File: config.mk
export PLATFORM = asap7
export DESIGN_NAME = puf_response_tx_scheduler_flat
export DESIGN_NICKNAME = d
export VERILOG_FILES = /design/src/rtl/puf_response_tx_scheduler_if.sv /design/src/rtl/puf_response_tx_scheduler.sv /design/src/flat_wrapper.sv
export SDC_FILE = /design/constraint.sdc
export NUM_CORES = 1
export LEC_CHECK = 0
export ABC_CLOCK_PERIOD_IN_PS = 220
export BUFFER_PORTS_ARGS = -buffer_cell BUFx2_ASAP7_75t_R
export CAP_MARGIN = 40
export CORE_MARGIN = 1
export CORE_UTILIZATION = 55
export CORNER = BC
export CTS_BUF_LIST = BUFx4_ASAP7_75t_R BUFx8_ASAP7_75t_R
export CTS_CLUSTER_DIAMETER = 15
export DETAILED_ROUTE_END_ITERATION = 8
export PLACE_DENSITY = 0.76
export SLEW_MARGIN = 15
export SYNTH_ARGS = -nofsm -noshare
export SYNTH_HDL_FRONTEND = slang
export SYNTH_SLANG_ARGS = --single-unit
File: constraint.sdc
# times in ps, capacitances in fF
create_clock -name clk -period 220 [get_ports clk]
set_clock_uncertainty 20 [all_clocks]
set_input_delay 22 -clock clk [delete_from_list [all_inputs] [get_ports clk]]
set_output_delay 22 -clock clk [all_outputs]
set_load 2 [all_outputs]
File: src/rtl/puf_response_tx_scheduler_if.sv
// Bus bundle between the PUF response TX scheduler and its environment
// (session control, response FIFO read side, UART transmit handshake).
interface puf_response_tx_scheduler_if #(
    parameter int unsigned WORD_BITS = 32,
    parameter int unsigned DATA_BITS = 8,
    parameter int unsigned MAX_WORDS = 1280
);
    localparam int unsigned WC_W = $clog2(MAX_WORDS + 1);

    // session control
    logic                 start;
    logic                 busy;
    logic                 done;
    logic [WC_W-1:0]      word_count;
    // response FIFO read side
    logic                 fifo_empty;
    logic [WORD_BITS-1:0] fifo_dout;
    logic                 fifo_re;
    // UART transmit handshake
    logic [DATA_BITS-1:0] tx_data;
    logic                 tx_enable;
    logic                 tx_busy;

    // scheduler side
    modport master (
        input  start, fifo_empty, fifo_dout, tx_busy,
        output busy, done, word_count, fifo_re, tx_data, tx_enable
    );

    // environment side (main FSM, FIFO, UART)
    modport slave (
        output start, fifo_empty, fifo_dout, tx_busy,
        input  busy, done, word_count, fifo_re, tx_data, tx_enable
    );
endinterface

File: src/rtl/puf_response_tx_scheduler.sv
// PUF response TX scheduler: sends a header byte, then drains the response
// FIFO word by word, serialising each word MSB-first into UART bytes, and
// pulses done when the FIFO is empty or MAX_WORDS words have been sent.
// Optional trailing XOR checksum byte: define PUF_TX_CHECKSUM_EN.
module puf_response_tx_scheduler #(
    parameter int unsigned          WORD_BITS   = 32,
    parameter int unsigned          DATA_BITS   = 8,
    parameter int unsigned          MAX_WORDS   = 1280,
    parameter logic [DATA_BITS-1:0] RESPONSE_ID = 8'b10101010
) (
    input logic                         clk,
    input logic                         reset,
    puf_response_tx_scheduler_if.master bus
);
    localparam int unsigned BYTES = WORD_BITS / DATA_BITS;
    localparam int unsigned IDX_W = (BYTES > 1) ? $clog2(BYTES) : 1;
    localparam int unsigned WC_W  = $clog2(MAX_WORDS + 1);

    localparam logic [IDX_W-1:0] LAST_IDX = IDX_W'(BYTES - 1);
    localparam logic [WC_W-1:0]  WC_MAX   = WC_W'(MAX_WORDS);

    typedef enum logic [3:0] {
        S_IDLE,
        S_CHECK,
        S_LATCH,
        S_LOAD,
        S_TX_REQ,
        S_WAIT_ACK,
        S_WAIT_IDLE,
        S_FINISH,
        S_DONE
    } state_t;

    state_t               state_q;
    state_t               ret_q;
    logic [WORD_BITS-1:0] shift_q;
    logic [IDX_W-1:0]     idx_q;
    logic [WC_W-1:0]      wc_q;
    logic [DATA_BITS-1:0] tx_data_q;
    logic                 tx_enable_q;
    logic                 fifo_re_q;
    logic                 busy_q;
    logic                 done_q;
`ifdef PUF_TX_CHECKSUM_EN
    logic [DATA_BITS-1:0] csum_q;
`endif

    // Another word may be popped: FIFO holds data and the session cap is not hit.
    // Only this block pops the FIFO, so a non-empty flag seen here cannot turn
    // empty before the following CHECK cycle.
    logic pop_ok;
    assign pop_ok = !bus.fifo_empty && (wc_q != WC_MAX);

    // Session sequencer; every output is a flop updated here.
    always_ff @(posedge clk) begin
        if (reset) begin
            state_q     <= S_IDLE;
            ret_q       <= S_IDLE;
            shift_q     <= '0;
            idx_q       <= '0;
            wc_q        <= '0;
            tx_data_q   <= '0;
            tx_enable_q <= 1'b0;
            fifo_re_q   <= 1'b0;
            busy_q      <= 1'b0;
            done_q      <= 1'b0;
`ifdef PUF_TX_CHECKSUM_EN
            csum_q      <= '0;
`endif
        end else begin
            tx_enable_q <= 1'b0;
            fifo_re_q   <= 1'b0;
            done_q      <= 1'b0;
            unique case (state_q)
                S_IDLE: begin
                    if (bus.start) begin
                        tx_data_q <= RESPONSE_ID;
                        wc_q      <= '0;
                        busy_q    <= 1'b1;
                        ret_q     <= S_CHECK;
                        state_q   <= S_TX_REQ;
`ifdef PUF_TX_CHECKSUM_EN
                        csum_q    <= '0;
`endif
                    end
                end
                // fifo_re was raised on entry to this state, so it is high for
                // exactly this cycle and the word is readable in LATCH.
                S_CHECK: begin
                    state_q <= fifo_re_q ? S_LATCH : S_FINISH;
                end
                S_LATCH: begin
                    shift_q <= bus.fifo_dout;
                    idx_q   <= '0;
                    if (wc_q != WC_MAX) begin
                        wc_q <= wc_q + WC_W'(1);
                    end
                    state_q <= S_LOAD;
                end
                S_LOAD: begin
                    tx_data_q <= shift_q[WORD_BITS-1 -: DATA_BITS];
`ifdef PUF_TX_CHECKSUM_EN
                    csum_q    <= csum_q ^ shift_q[WORD_BITS-1 -: DATA_BITS];
`endif
                    ret_q     <= (idx_q == LAST_IDX) ? S_CHECK : S_LOAD;
                    state_q   <= S_TX_REQ;
                end
                S_TX_REQ: begin
                    if (!bus.tx_busy) begin
                        tx_enable_q <= 1'b1;
                        state_q     <= S_WAIT_ACK;
                    end
                end
                S_WAIT_ACK: begin
                    if (bus.tx_busy) begin
                        state_q <= S_WAIT_IDLE;
                    end
                end
                S_WAIT_IDLE: begin
                    if (!bus.tx_busy) begin
                        state_q <= ret_q;
                        if (ret_q == S_LOAD) begin
                            shift_q <= shift_q << DATA_BITS;
                            idx_q   <= idx_q + IDX_W'(1);
                        end
                        if (ret_q == S_CHECK) begin
                            fifo_re_q <= pop_ok;
                        end
                    end
                end
`ifdef PUF_TX_CHECKSUM_EN
                S_FINISH: begin
                    tx_data_q <= csum_q;
                    ret_q     <= S_DONE;
                    state_q   <= S_TX_REQ;
                end
                S_DONE: begin
                    done_q  <= 1'b1;
                    busy_q  <= 1'b0;
                    state_q <= S_IDLE;
                end
`else
                S_FINISH, S_DONE: begin
                    done_q  <= 1'b1;
                    busy_q  <= 1'b0;
                    state_q <= S_IDLE;
                end
`endif
                default: begin
                    state_q <= S_IDLE;
                end
            endcase
        end
    end

    assign bus.busy       = busy_q;
    assign bus.done       = done_q;
    assign bus.word_count = wc_q;
    assign bus.fifo_re    = fifo_re_q;
    assign bus.tx_data    = tx_data_q;
    assign bus.tx_enable  = tx_enable_q;

endmodule

File: src/flat_wrapper.sv
// flat-port wrapper written by rule: the top's interface ports become plain ports
module puf_response_tx_scheduler_flat 
#(
    parameter int unsigned          WORD_BITS   = 32,
    parameter int unsigned          DATA_BITS   = 8,
    parameter int unsigned          MAX_WORDS   = 1280,
    parameter logic [DATA_BITS-1:0] RESPONSE_ID = 8'b10101010
)
  (clk, reset, bus_start, bus_fifo_empty, bus_fifo_dout, bus_tx_busy, bus_busy, bus_done, bus_word_count, bus_fifo_re, bus_tx_data, bus_tx_enable);
  puf_response_tx_scheduler_if #(.WORD_BITS(WORD_BITS), .DATA_BITS(DATA_BITS), .MAX_WORDS(MAX_WORDS)) bus_i ();
  input logic clk;
  input logic reset;
  input wire logic [$bits(bus_i.start)-1:0] bus_start;
  input wire logic [$bits(bus_i.fifo_empty)-1:0] bus_fifo_empty;
  input wire logic [$bits(bus_i.fifo_dout)-1:0] bus_fifo_dout;
  input wire logic [$bits(bus_i.tx_busy)-1:0] bus_tx_busy;
  output wire logic [$bits(bus_i.busy)-1:0] bus_busy;
  output wire logic [$bits(bus_i.done)-1:0] bus_done;
  output wire logic [$bits(bus_i.word_count)-1:0] bus_word_count;
  output wire logic [$bits(bus_i.fifo_re)-1:0] bus_fifo_re;
  output wire logic [$bits(bus_i.tx_data)-1:0] bus_tx_data;
  output wire logic [$bits(bus_i.tx_enable)-1:0] bus_tx_enable;
  assign bus_i.start = bus_start;
  assign bus_i.fifo_empty = bus_fifo_empty;
  assign bus_i.fifo_dout = bus_fifo_dout;
  assign bus_i.tx_busy = bus_tx_busy;
  assign bus_busy = bus_i.busy;
  assign bus_done = bus_i.done;
  assign bus_word_count = bus_i.word_count;
  assign bus_fifo_re = bus_i.fifo_re;
  assign bus_tx_data = bus_i.tx_data;
  assign bus_tx_enable = bus_i.tx_enable;
  puf_response_tx_scheduler #(.WORD_BITS(WORD_BITS), .DATA_BITS(DATA_BITS), .MAX_WORDS(MAX_WORDS), .RESPONSE_ID(RESPONSE_ID)) u_core (.clk(clk), .reset(reset), .bus(bus_i));
endmodule
== Word-level counts from Yosys, hierarchy flattened ==
Index checks and enable logic that the tools add are counted.

* $add $sub $neg: 2
* Muxes and demuxes: 24
* Equality and inequality tests: 18
* Reduce and logical (&&, ||, !) cells: 15
* Bitwise operators: 3

{| class="wikitable"
|+ Operators with widths
! cell !! number
|-
| 32-bit 2-to-1 mux || 2
|-
| 32-bit case mux with 2 select lines || 1
|-
| 4-bit case mux with 7 select lines || 1
|-
| 11-bit 2-to-1 mux || 2
|-
| 11-bit case mux with 2 select lines || 1
|-
| 4-bit 2-to-1 mux || 5
|-
| 4-bit by 3-bit == test with 1-bit output, second input constant || 4
|-
| 8-bit case mux with 2 select lines || 1
|-
| 4-bit by 2-bit == test with 1-bit output, second input constant || 3
|-
| 11-bit by 1-bit adder with 11-bit output, second input constant || 1
|-
| 11-bit inequality test, second input constant || 1
|-
| 4-bit by 1-bit == test with 1-bit output, second input constant || 2
|-
| 8-bit 2-to-1 mux || 1
|-
| 2-bit inequality test, second input constant || 4
|-
| 4-bit case mux with 2 select lines || 1
|-
| 2-bit nonzero test || 4
|-
| 2-bit 2-to-1 mux || 3
|-
| 3-bit AND reduction || 2
|-
| 4-bit == test, second input constant || 1
|-
| 4-bit zero test || 1
|-
| 2-bit by 1-bit inequality test with 1-bit output, second input constant || 2
|-
| 2-bit case mux with 2 select lines || 1
|-
| 2-bit AND reduction || 2
|-
| 4-bit AND reduction || 1
|-
| 10 further kinds || 15
|}

* Output and inout bits: 23
* Register bits: 65

== Depth between registers and ports, before layout ==
Gate-level depths: netlist of run 1.

* Depth in word-level cells: 4
* Gate-level depth with buffers: 7
* Gate-level depth less buffers: 5

== Worst setup path before layout of run 1 ==
Ideal clock, no wire load.

* Path type: register to register
* Start point: register u_core.wc_q[2], in the netlist u_core.bus.word_count[2]
* End point: register u_core.wc_q[9], in the netlist u_core.bus.word_count[9]
* Stages on the path, launching flop included: 7
* Clock period less this slack: 207.2 ps
* Path slack: 12.8 ps
* Data arrival time: 172.3 ps
* Cells stage by stage: DFFHQNx1 -> BUFx6f -> OR4x2 -> OR4x2 -> XNOR2x1 -> OAI22x1 -> AND2x4

* Word-level cells in the longest chain between the ends: 3

{| class="wikitable"
|+ Ends and longest elaborated chain
! what !! line !! text
|-
| start: declaration || puf_response_tx_scheduler.sv:38 || <nowiki>logic [WC_W-1:0] wc_q;</nowiki>
|-
| start signal: assignment || puf_response_tx_scheduler.sv:96 || <nowiki>wc_q <= wc_q + WC_W'(1);</nowiki>
|-
| 11-bit by 1-bit adder with 11-bit output / 11-bit inequality test (equally long branches) || puf_response_tx_scheduler.sv:96, puf_response_tx_scheduler.sv:95 ||
|-
| 11-bit 2-to-1 mux / 2-bit by 1-bit inequality test with 1-bit output (equally long branches) || n/a ||
|-
| 11-bit case mux with 2 select lines / 3-bit AND reduction (equally long branches) || n/a ||
|}

Parallel ways exist; a longest one is shown, timed or not. The select of a mux whose other input is x is not followed.
A chain may end at the register's enable or synchronous reset.

== Worst setup path in the final report of run 1 ==
* Start point: register u_core.state_q[1]
* End point: register u_core.shift_q[21]

* Word-level cells in the longest chain between the ends: 3

{| class="wikitable"
|+ Ends and longest elaborated chain
! what !! line !! text
|-
| start: declaration || puf_response_tx_scheduler.sv:34 || <nowiki>state_t state_q;</nowiki>
|-
| start signal: assignment || puf_response_tx_scheduler.sv:90 || <nowiki>state_q <= fifo_re_q ? S_LATCH : S_FINISH;</nowiki>
|-
| start signal: assignment || puf_response_tx_scheduler.sv:121 || <nowiki>state_q <= ret_q;</nowiki>
|-
| 4-bit by 3-bit == test with 1-bit output / 4-bit by 2-bit == test with 1-bit output (equally long branches) || puf_response_tx_scheduler.sv:74 || <nowiki>unique case (state_q)</nowiki>
|-
| 2-bit by 1-bit inequality test with 1-bit output (no line), or another cell as far along || n/a ||
|-
| 3-bit AND reduction (no line) || n/a ||
|-
| end signal: assignment || puf_response_tx_scheduler.sv:93 || <nowiki>shift_q <= bus.fifo_dout;</nowiki>
|-
| end signal: assignment || puf_response_tx_scheduler.sv:123 || <nowiki>shift_q <= shift_q << DATA_BITS;</nowiki>
|-
| end: declaration || puf_response_tx_scheduler.sv:36 || <nowiki>logic [WORD_BITS-1:0] shift_q;</nowiki>
|}

Parallel ways exist; a longest one is shown, timed or not.

==> impl_metrics.tcl, run 1 <==
set metrics [dict create \
    hold_viol 0 \
    maxCapViolations 0 \
    status "completed" \
    fin_hold_ws_ps 3.90 \
    ctsHtreeMaxLevel 3 \
    startpoint_type "register" \
    wl_m4_um 79 \
    num_antenna_cells 0 \
    critPathTopFamily "compound AO/OA/AOI/OAI gates" \
    path_class "reg2reg" \
    synthCells 346 \
    rows 33 \
    ys_seq_area_frac 0.391 \
    placedInstanceArea_um2 52.2 \
    synth_area_leaders "DFFHQNx1 39%, AOI211x1 9.5%, OA211x2 8.1%, NAND2x1 6.2%, INVx1 4.0%" \
    reg2reg_slack_ps 7 \
    yosysMostFrequentCell "DFFHQNx1" \
    worst_ep_arrival_time_ps 226 \
    end_kind "register" \
    crit_buf_inv 3 \
    regArea_um2 18.1 \
    die_h_um 11.2 \
    route.vias.total 3549 \
    nFillCells 392 \
    cp.depth 7 \
    hp-start "bus_tx_busy" \
    syn_nets 383 \
    ant_nets 0 \
    power_mw 1.07 \
    cts-root-buf "BUFx4" \
    cts_made_buffers 9 \
    synth.distinct_cells 35 \
    fin_nets 517 \
    fin_tns_setup_ps 0 \
    start_util 0.569 \
    final_area_um2 59.0 \
    synth_common_cells "62 x DFFHQNx1, 42 x INVx1, 33 x NAND2x1" \
    crit_path_cell_trace "INVx2, NAND2x1, BUFx3, AOI21x1, BUFx6f, OA211x2, AOI211x1" \
    hold_depth 5 \
    cts_buffer_depth 2 \
    clkSinkCount 62 \
    fin_crit_sh 0.967 \
    synthesis.area_um2 46.3 \
    die_x_um 11.2 \
    dp.cells 464 \
    worstMarginPinSlew_ps 88.9 \
    grt_pass1_vias 3448 \
    hold_path_class "in2reg" \
    clock.fmax_mhz 4700 \
    first_iter_violations 161 \
    detail_route.wl_per_cell_um 1.60 \
    grt_setup_unrepaired "false" \
    cp_max_fo 13 \
    core_um2 81.3 \
    period_minus_slack_ps 213 \
    yosys_warnings 1 \
    ys.flop_type "DFFHQNx1" \
    drc 0 \
    place_congestion 0.547 \
    cellLeakagePower_nw 36.0 \
    min_to "u_core.bus.tx_enable" \
    required_ps 233 \
    multi_input_area_um2 23.5 \
    grt_max_degree 33 \
    clk_latency_ps 46 \
    drive_gt1_frac 0.489 \
    via_per_inst 6.44 \
    cts.clk_slew.worst_paths_ps 16 \
    synth_seq_cells 62 \
    yosysTopAreaCell "DFFHQNx1" \
    cts_setup_buffers 0 \
    cp_slowest_cell "DFFHQNx1" \
    overflow 0 \
    final-max-slew-violation-count 0 \
    max_slew_margin 0.722 \
    setup-violations-final 0 \
    cts_tree "built" \
    ir_worst_vdd_v 0.00549 \
    dp_hpwl_um 596 \
    netlist.area_leader.share 0.391 \
    syn2layout_area_growth_pct 27.4 \
    drt_pass1_iterations 4 \
    grt_use_total 0.0916 \
    slowest_delay_ps 46 \
    wl_m2_um 321 \
    wl_m3_um 434 \
    ff2ff_path_depth 7 \
    instances_no_fill 551 \
    grt_pass1_wl_mm 1.48 \
    dieArea_um2 125 \
    pin_count 60 \
    r2r-end "u_core.shift_q[21]" \
    p_per_area_mw_per_mm2 18100 \
    timing.rr.start "u_core.state_q[1]" \
    synthArstFlopShare 0 \
    portBuffers 59 \
    totalWireLength_um 879 \
    avgSynthCellArea_um2 0.134 \
]
[worst reg2reg max path, stage delays in order, from the launching register on]
cell      delay (ps)
DFFHQNx1          46
INVx2             14
NAND2x1           13
BUFx3             19
AOI21x1           21
BUFx6f            25
OA211x2           32
AOI211x1          11
[area by class of cell]
cell class,instances,share of cell area
sequential,62,0.307
timing repair buffer,153,0.201
inverter,44,0.0331
multi-input combinational,210,0.399
clock inverter,5,0.00692
clock buffer,11,0.0203
tap,66,0.0326
[through the flow]
stage | worst slack, ps | util
after global placement | 5.04 | 0.640
final | 7.31 | 0.725
after floorplan | 12.8 | -
after detailed placement | 9.67 | 0.641
after global routing | 0.882 | 0.725
after CTS | 4.89 | 0.725
[power by group]
part	internal, mW	leakage (nW)	total (mW)	switching [mW]
clock network	0.142	1.21	0.309	0.167
logic	0.125	24.5	0.248	0.123
registers	0.481	10.3	0.508	0.0269
[registers in the layout, summed over array words and instances (netlist names)]
register,flops
u_core.shift_q,32
u_core.bus.word_count,11
u_core.bus.tx_data,8
u_core.state_q,3
u_core.idx_q,2
u_core.ret_q,2
u_core.bus.busy,1
u_core.bus.done,1
u_core.bus.fifo_re,1
u_core.bus.tx_enable,1
[logic make-up (layout without fill, tap and decap cells)]
| logic type | count (synthesis) | count (layout) | share of synthesized area |
|---|---|---|---|
| compound gates | 102 | 102 | 0.293 |
| flops | 62 | 62 | 0.391 |
| simple gates | 107 | 107 | 0.212 |
| buf+inv | 74 | 213 | 0.101 |
| xor+xnor | 1 | 1 | 0.00378 |
[per-layer routing]
metal / global-route usage / share of wire / vias to the layer above
M1: - / - / 1470
M2: 0.188 / 0.37 / 1858
M3: 0.186 / 0.49 / 182
M4: 0.0341 / 0.090 / 39
M5: 0.0394 / 0.048 / 0
M6: 0 / 0 / 0
M7: 0 / 0 / -
[timing repair]
item / CTS / global route
hold buffers: 71 / 0
setup endpoints to repair: 0 / 13
endpoints found under the hold margin: 43 / 0
resized for setup: 0 / 2
[how the worst max path moves through the flow]
stage                                        start  slack [ps]                  endpoint
after floorplan           u_core.bus.word_count[2]          13  u_core.bus.word_count[9]
after global placement           u_core.state_q[2]           5        u_core.shift_q[28]
after detailed placement         u_core.state_q[2]          10           u_core.idx_q[1]
after CTS                        u_core.state_q[2]           5           u_core.idx_q[1]
after global routing             u_core.state_q[1]         0.9        u_core.shift_q[30]
final                            u_core.state_q[1]           7        u_core.shift_q[21]
[cells in the final DEF, fill, tap and decap left out, types with 5 or more instances in the layout]
cell type,instances
BUFx6f,6
OA211x2,32
AND2x2,14
BUFx2,130
OR3x1,19
OAI22x1,7
BUFx3,17
BUFx4,10
NOR2x1,17
OA21x2,5
INVx1,42
AO22x1,8
AOI211x1,25
DFFHQNx1,60
OR2x2,6
NAND2x1,33
AOI21x1,7
AO21x1,8
(Power assumes the default switching activity.)
==> inputs of run 2 (changes only) <==
--- a/config.mk
+++ b/config.mk
@@ -11,7 +11,7 @@
 export CORE_MARGIN = 1
 export CORE_UTILIZATION = 55
 export CORNER = BC
-export CTS_BUF_LIST = BUFx4_ASAP7_75t_R BUFx8_ASAP7_75t_R
+export CTS_BUF_LIST = BUFx2_ASAP7_75t_R
 export CTS_CLUSTER_DIAMETER = 15
 export DETAILED_ROUTE_END_ITERATION = 8
 export PLACE_DENSITY = 0.76
==> run 2 against run 1 <==
Net effect: worst hold slack got worse by 0.22 ps; global-route usage about the same; power decreased by 6.3%; largest cell class unchanged.
==> impl_metrics.tcl, run 2 (synthesis gave the netlist of run 1 again) <==
set metrics [dict create \
    status "completed" \
    final_cell_mix "140 x BUFx2, 60 x DFFHQNx1, 42 x INVx1" \
    hold_path_class "in2reg" \
    die_h_um 11.2 \
    syn2layout_area_growth_pct 26.8 \
    instances_no_fill 552 \
    required_ps 232 \
    dieArea_um2 125 \
    rows 33 \
    slowest_delay_ps 46 \
    period_minus_slack_ps 218 \
    pin_count 60 \
    setup-violations-final 0 \
    wl_m3_um 442 \
    cp_max_fo 32 \
    power_mw 0.998 \
    max_slew_margin 0.723 \
    grt_use_total 0.0915 \
    cts_tree "built" \
    p_per_area_mw_per_mm2 17000 \
    clock.fmax_mhz 4590 \
    worst_ep_arrival_time_ps 230 \
    cts_buffer_depth 2 \
    top_register "u_core.shift_q" \
    drc 0 \
    fin_hold_ws_ps 3.67 \
    maxCapViolations 0 \
    crit_path_cell_trace "BUFx3, OR3x1, BUFx6f, OA211x2, AOI211x1" \
    mostFrequentLayoutCell "BUFx2" \
    die_x_um 11.2 \
    ant_nets 0 \
    regArea_um2 18.1 \
    grt_max_degree 33 \
    detail_route.wl_per_cell_um 1.60 \
    start_util 0.569 \
    core_um2 81.3 \
    place_congestion 0.547 \
    clk_latency_ps 45 \
    drive_gt1_frac 0.490 \
    critPathTopFamily "buffers and inverters" \
    dp.cells 464 \
    worstMarginPinSlew_ps 88.7 \
    cellLeakagePower_nw 35.7 \
    num_antenna_cells 0 \
    cts-root-buf "BUFx2" \
    grt_pass1_wl_mm 1.48 \
    nFillCells 401 \
    grt_setup_unrepaired "false" \
    largest_reg_flops 32 \
    first_iter_violations 139 \
    routed.top_layer "M5" \
    multi_input_area_um2 23.5 \
    startpoint_type "register" \
    cp_slowest_cell "DFFHQNx1" \
    via_per_inst 6.45 \
    ir_worst_vdd_v 0.00518 \
    final-max-slew-violation-count 0 \
    hold_viol 0 \
    ctsHtreeMaxLevel 3 \
    totalWireLength_um 885 \
    clkSinkCount 62 \
    dp_hpwl_um 596 \
    fin_ws_ps 2.09 \
    path_class "reg2reg" \
    wl_m4_um 71 \
    crit_buf_inv 2 \
    fin_tns_setup_ps 0 \
    drt_pass1_iterations 4 \
    dp_slack_ps 9.67 \
    fin_nets 518 \
    end_kind "register" \
    route.vias.total 3562 \
    cts.clk_slew.worst_paths_ps 25 \
    fin_crit_sh 0.991 \
    grt_pass1_vias 3417 \
    cts_made_buffers 9 \
    wl_m2_um 326 \
    portBuffers 59 \
    overflow 0 \
]
==> run 2: path summary, 6_finish.rpt <==
check | start | to | slack (ps) | depth (start not counted)
min reg2reg | u_core.shift_q[13] | u_core.shift_q[13] | 20 | 1
min | bus_fifo_dout[0] | u_core.shift_q[0] | 4 | 5
max reg2reg | u_core.state_q[1] | u_core.shift_q[14] | 2 | 5
max | u_core.state_q[1] | u_core.shift_q[14] | 2 | 5
==> run 2: cell type report <==
| type | count | share of cell area |
|---|---|---|
| sequential | 62 | 0.308 |
| inverter | 44 | 0.0333 |
| timing repair buffer | 154 | 0.204 |
| clock buffer | 10 | 0.0124 |
| tap | 66 | 0.0328 |
| clock inverter | 6 | 0.00795 |
| multi-input combinational | 210 | 0.401 |
==> run 2: tightest hold or removal path: stages <==
cell and delay [ps]:
BUFx2 10, BUFx2 12, BUFx2 12, AO22x1 14
AND2x2 13
==> run 2: timing repair <==
action / in CTS / in global routing
hold endpoints to repair: 46 / 0
endpoints found under the setup margin: 0 / 18
resized for setup: 0 / 2
setup buffers: 0 / 1
hold buffers: 71 / 0
==> run 2: metal layers <==
layer  track usage  vias up
M1               -     1472
M2           0.188     1870
M3           0.188      179
M4          0.0295       41
M5          0.0401        0
M6               0        0
M7               0        -
==> run 2: where the power goes <==
part	leakage, nW	switching (mW)	internal (mW)
clock	0.761	0.167	0.0757
sequential	10.3	0.0270	0.479
combinational	24.7	0.123	0.127
total	35.7	0.317	0.681
==> run 2: per-stage QoR <==
stage / utilization / cell area, um^2
after floorplan: - / 46.3
after global placement: 0.640 / 52.0
after detailed placement: 0.641 / 52.2
after CTS: 0.720 / 58.5
after global routing: 0.722 / 58.7
final: 0.722 / 58.7
==> inputs of run 3 (changes only) <==
--- a/config.mk
+++ b/config.mk
@@ -5,6 +5,7 @@
 export SDC_FILE = /design/constraint.sdc
 export NUM_CORES = 1
 export LEC_CHECK = 0
+export ABC_AREA = 1
 export ABC_CLOCK_PERIOD_IN_PS = 220
 export BUFFER_PORTS_ARGS = -buffer_cell BUFx2_ASAP7_75t_R
 export CAP_MARGIN = 40
==> run 3 against run 2 <==
Net effect: worst setup slack better by 4.3 ps; worst hold slack worse by 2.1 ps; first-iteration DRC count down 38%; synthesized cell count up 9.0%; sequential cell count unchanged; critical path type unchanged; largest power group unchanged.
==> impl_metrics.tcl, run 3 <==
set metrics [dict create \
    period_minus_slack_ps 214 \
    totalWireLength_um 845 \
    grt_setup_unrepaired "false" \
    ys_seq_area_frac 0.369 \
    hold_viol 0 \
    cts.clk_slew.worst_paths_ps 24 \
    clk_latency_ps 45 \
    p_sw_frac 0.337 \
    yosys_warnings 1 \
    fin_crit_sh 0.971 \
    clkSinkCount 62 \
    largest_reg_flops 32 \
    final_cell_mix "150 x BUFx2, 62 x DFFHQNx1, 56 x NOR2x1" \
    drc 0 \
    cellLeakagePower_nw 36.9 \
    dieArea_um2 131 \
    pin_count 60 \
    synth.distinct_cells 32 \
    dp_hpwl_um 585 \
    busiest_layer "M2" \
    p_int_mw 0.679 \
    netlist.area_leader.share 0.369 \
    startpoint_type "register" \
    start_util 0.568 \
    grt_use_total 0.0835 \
    syn_nets 414 \
    die_x_um 11.4 \
    overflow 0 \
    drt_pass1_iterations 3 \
    synthArstFlopShare 0 \
    grt_pass1_wl_mm 1.48 \
    worst_ep_arrival_time_ps 231 \
    cp_max_fo 6 \
    portBuffers 59 \
    syn2layout_area_growth_pct 24.7 \
    synthesis.area_um2 49.0 \
    r2r-end "u_core.state_q[1]" \
    grt_max_degree 36 \
    route.vias.total 3532 \
    reg2reg_slack_ps 6 \
    synth_area_leaders "DFFHQNx1 37%, NOR2x1 10%, AOI21x1 9.8%, OA21x2 7.5%, NAND2x1 6.8%" \
    final-max-slew-violation-count 0 \
    mostFrequentLayoutCell "BUFx2" \
    postCtsHoldBufs 81 \
    cts-root-buf "BUFx2" \
    avgSynthCellArea_um2 0.130 \
    grt_pass1_vias 3487 \
    grt_use_m4 0.0228 \
    maxCapViolations 0 \
    timing.rr.start "u_core.state_q[0]" \
    first_iter_violations 86 \
    ys.flop_type "DFFHQNx1" \
    use_m2 0.183 \
    instances_no_fill 593 \
    cts_resized 0 \
    num_antenna_cells 0 \
    clock.fmax_mhz 4680 \
    dp.cells 496 \
    setup-violations-final 0 \
    die_h_um 11.4 \
    seqPwrFrac 0.497 \
    rows 34 \
    status "completed" \
    detail_route.wl_per_cell_um 1.42 \
    cts_buffer_depth 2 \
    final_util 0.709 \
    fin_nets 557 \
    cp-startpoint "u_core.state_q[0]" \
    path_class "reg2reg" \
    top_register "u_core.shift_q" \
    grt_use_m3 0.164 \
    synth_common_cells "62 x DFFHQNx1, 56 x NOR2x1, 41 x AOI21x1" \
    ir_worst_vdd_v 0.00494 \
    timing.critical_path.to "u_core.state_q[1]" \
    ctsHtreeMaxLevel 3 \
    fin_hold_ws_ps 1.57 \
    cts_tree "built" \
    worstMarginPinSlew_ps 71.8 \
    hold_depth 4 \
    combPwrFrac 0.268 \
    cts_made_buffers 9 \
    synth_seq_cells 62 \
    cts_setup_buffers 0 \
    place_congestion 0.547 \
    core_um2 86.3 \
    switching_power_mw 0.345 \
    p_per_area_mw_per_mm2 16700 \
    ff2ff_path_depth 7 \
    via_per_inst 5.96 \
    nFillCells 446 \
    yosysTopAreaCell "DFFHQNx1" \
    hp-start "reset" \
    yosysMostFrequentCell "DFFHQNx1" \
    ant_nets 0 \
    fin_tns_setup_ps 0 \
    end_kind "register" \
    required_ps 237 \
    drive_gt1_frac 0.457 \
    synthCells 377 \
    hold_path_class "in2reg" \
    max_slew_margin 0.776 \
    power_frac_clock 0.236 \
]
run 3: cell types whose count changed in the layout (fill, tap and decap cells not counted), moves of 10 or more:
cell      change
OR3x1        -19
INVx1        -11
BUFx2        +10
OA211x2      -32
AOI21x1      +34
OA21x2       +31
AO21x1       +25
AOI211x1     -24
NOR2x1       +39
run 3: layer usage:
layer | vias to the layer above | part of all wire | routed length [um]
M1 | 1520 | - | -
M2 | 1836 | 0.40 | 342
M3 | 137 | 0.48 | 402
M4 | 39 | 0.066 | 56
M5 | 0 | 0.052 | 44
M6 | 0 | 0 | 0
M7 | - | 0 | 0
run 3: per-stage QoR:
stage | setup WS (ps) | total power, mW | area [um^2]
2_1_floorplan | 23.1 | 0.738 | 49.0
3_3_place_gp | 14.8 | 0.765 | 54.0
3_5_place_dp | 11.7 | 0.768 | 54.0
4_1_cts | 8.90 | 1.02 | 61.1
5_1_grt | 0.140 | 1.05 | 61.1
6_report | 6.40 | 1.02 | 61.1
run 3: cell type report:
class,count,area (um^2),share of cell area
inverter,40,2.03,0.0332
tap,68,1.98,0.0324
sequential,62,18.1,0.296
clock inverter,6,0.452,0.00740
timing repair buffer,153,11.6,0.190
clock buffer,10,0.729,0.0119
multi-input combinational,254,26.2,0.429
run 3: how the worst min path moves through the flow:
| stage | endpoint |
|---|---|
| floorplan | u_core.state_q[1] |
| global placement | u_core.bus.tx_data[7] |
| detailed placement | u_core.bus.tx_data[3] |
| CTS | u_core.bus.word_count[1] |
| global route | u_core.shift_q[19] |
| finish | u_core.bus.word_count[1] |
run 3: cell families after synthesis:
group / synth area share
XOR/XNOR: 0.0131
buffers and inverters: 0.0964
AND/OR/NAND/NOR: 0.242
flip-flops: 0.369
AO/OA/AOI/OAI: 0.280
run 3: power by group through the flow:
stage / registers, mW / clock network (mW) / logic [mW]
floorplan: 0.516 / 0 / 0.222
global placement: 0.525 / 0 / 0.240
detailed placement: 0.526 / 0 / 0.241
CTS: 0.508 / 0.242 / 0.274
global route: 0.511 / 0.255 / 0.286
finish: 0.508 / 0.241 / 0.274
run 3: worst max-delay path: stages (launching register included):
cell,delay [ps]
DFFHQNx1,64
NOR2x1,24
NAND2x1,16
NOR2x1,13
AOI211x1,27
OAI21x1,15
AOI21x1,10
BUFx2,15
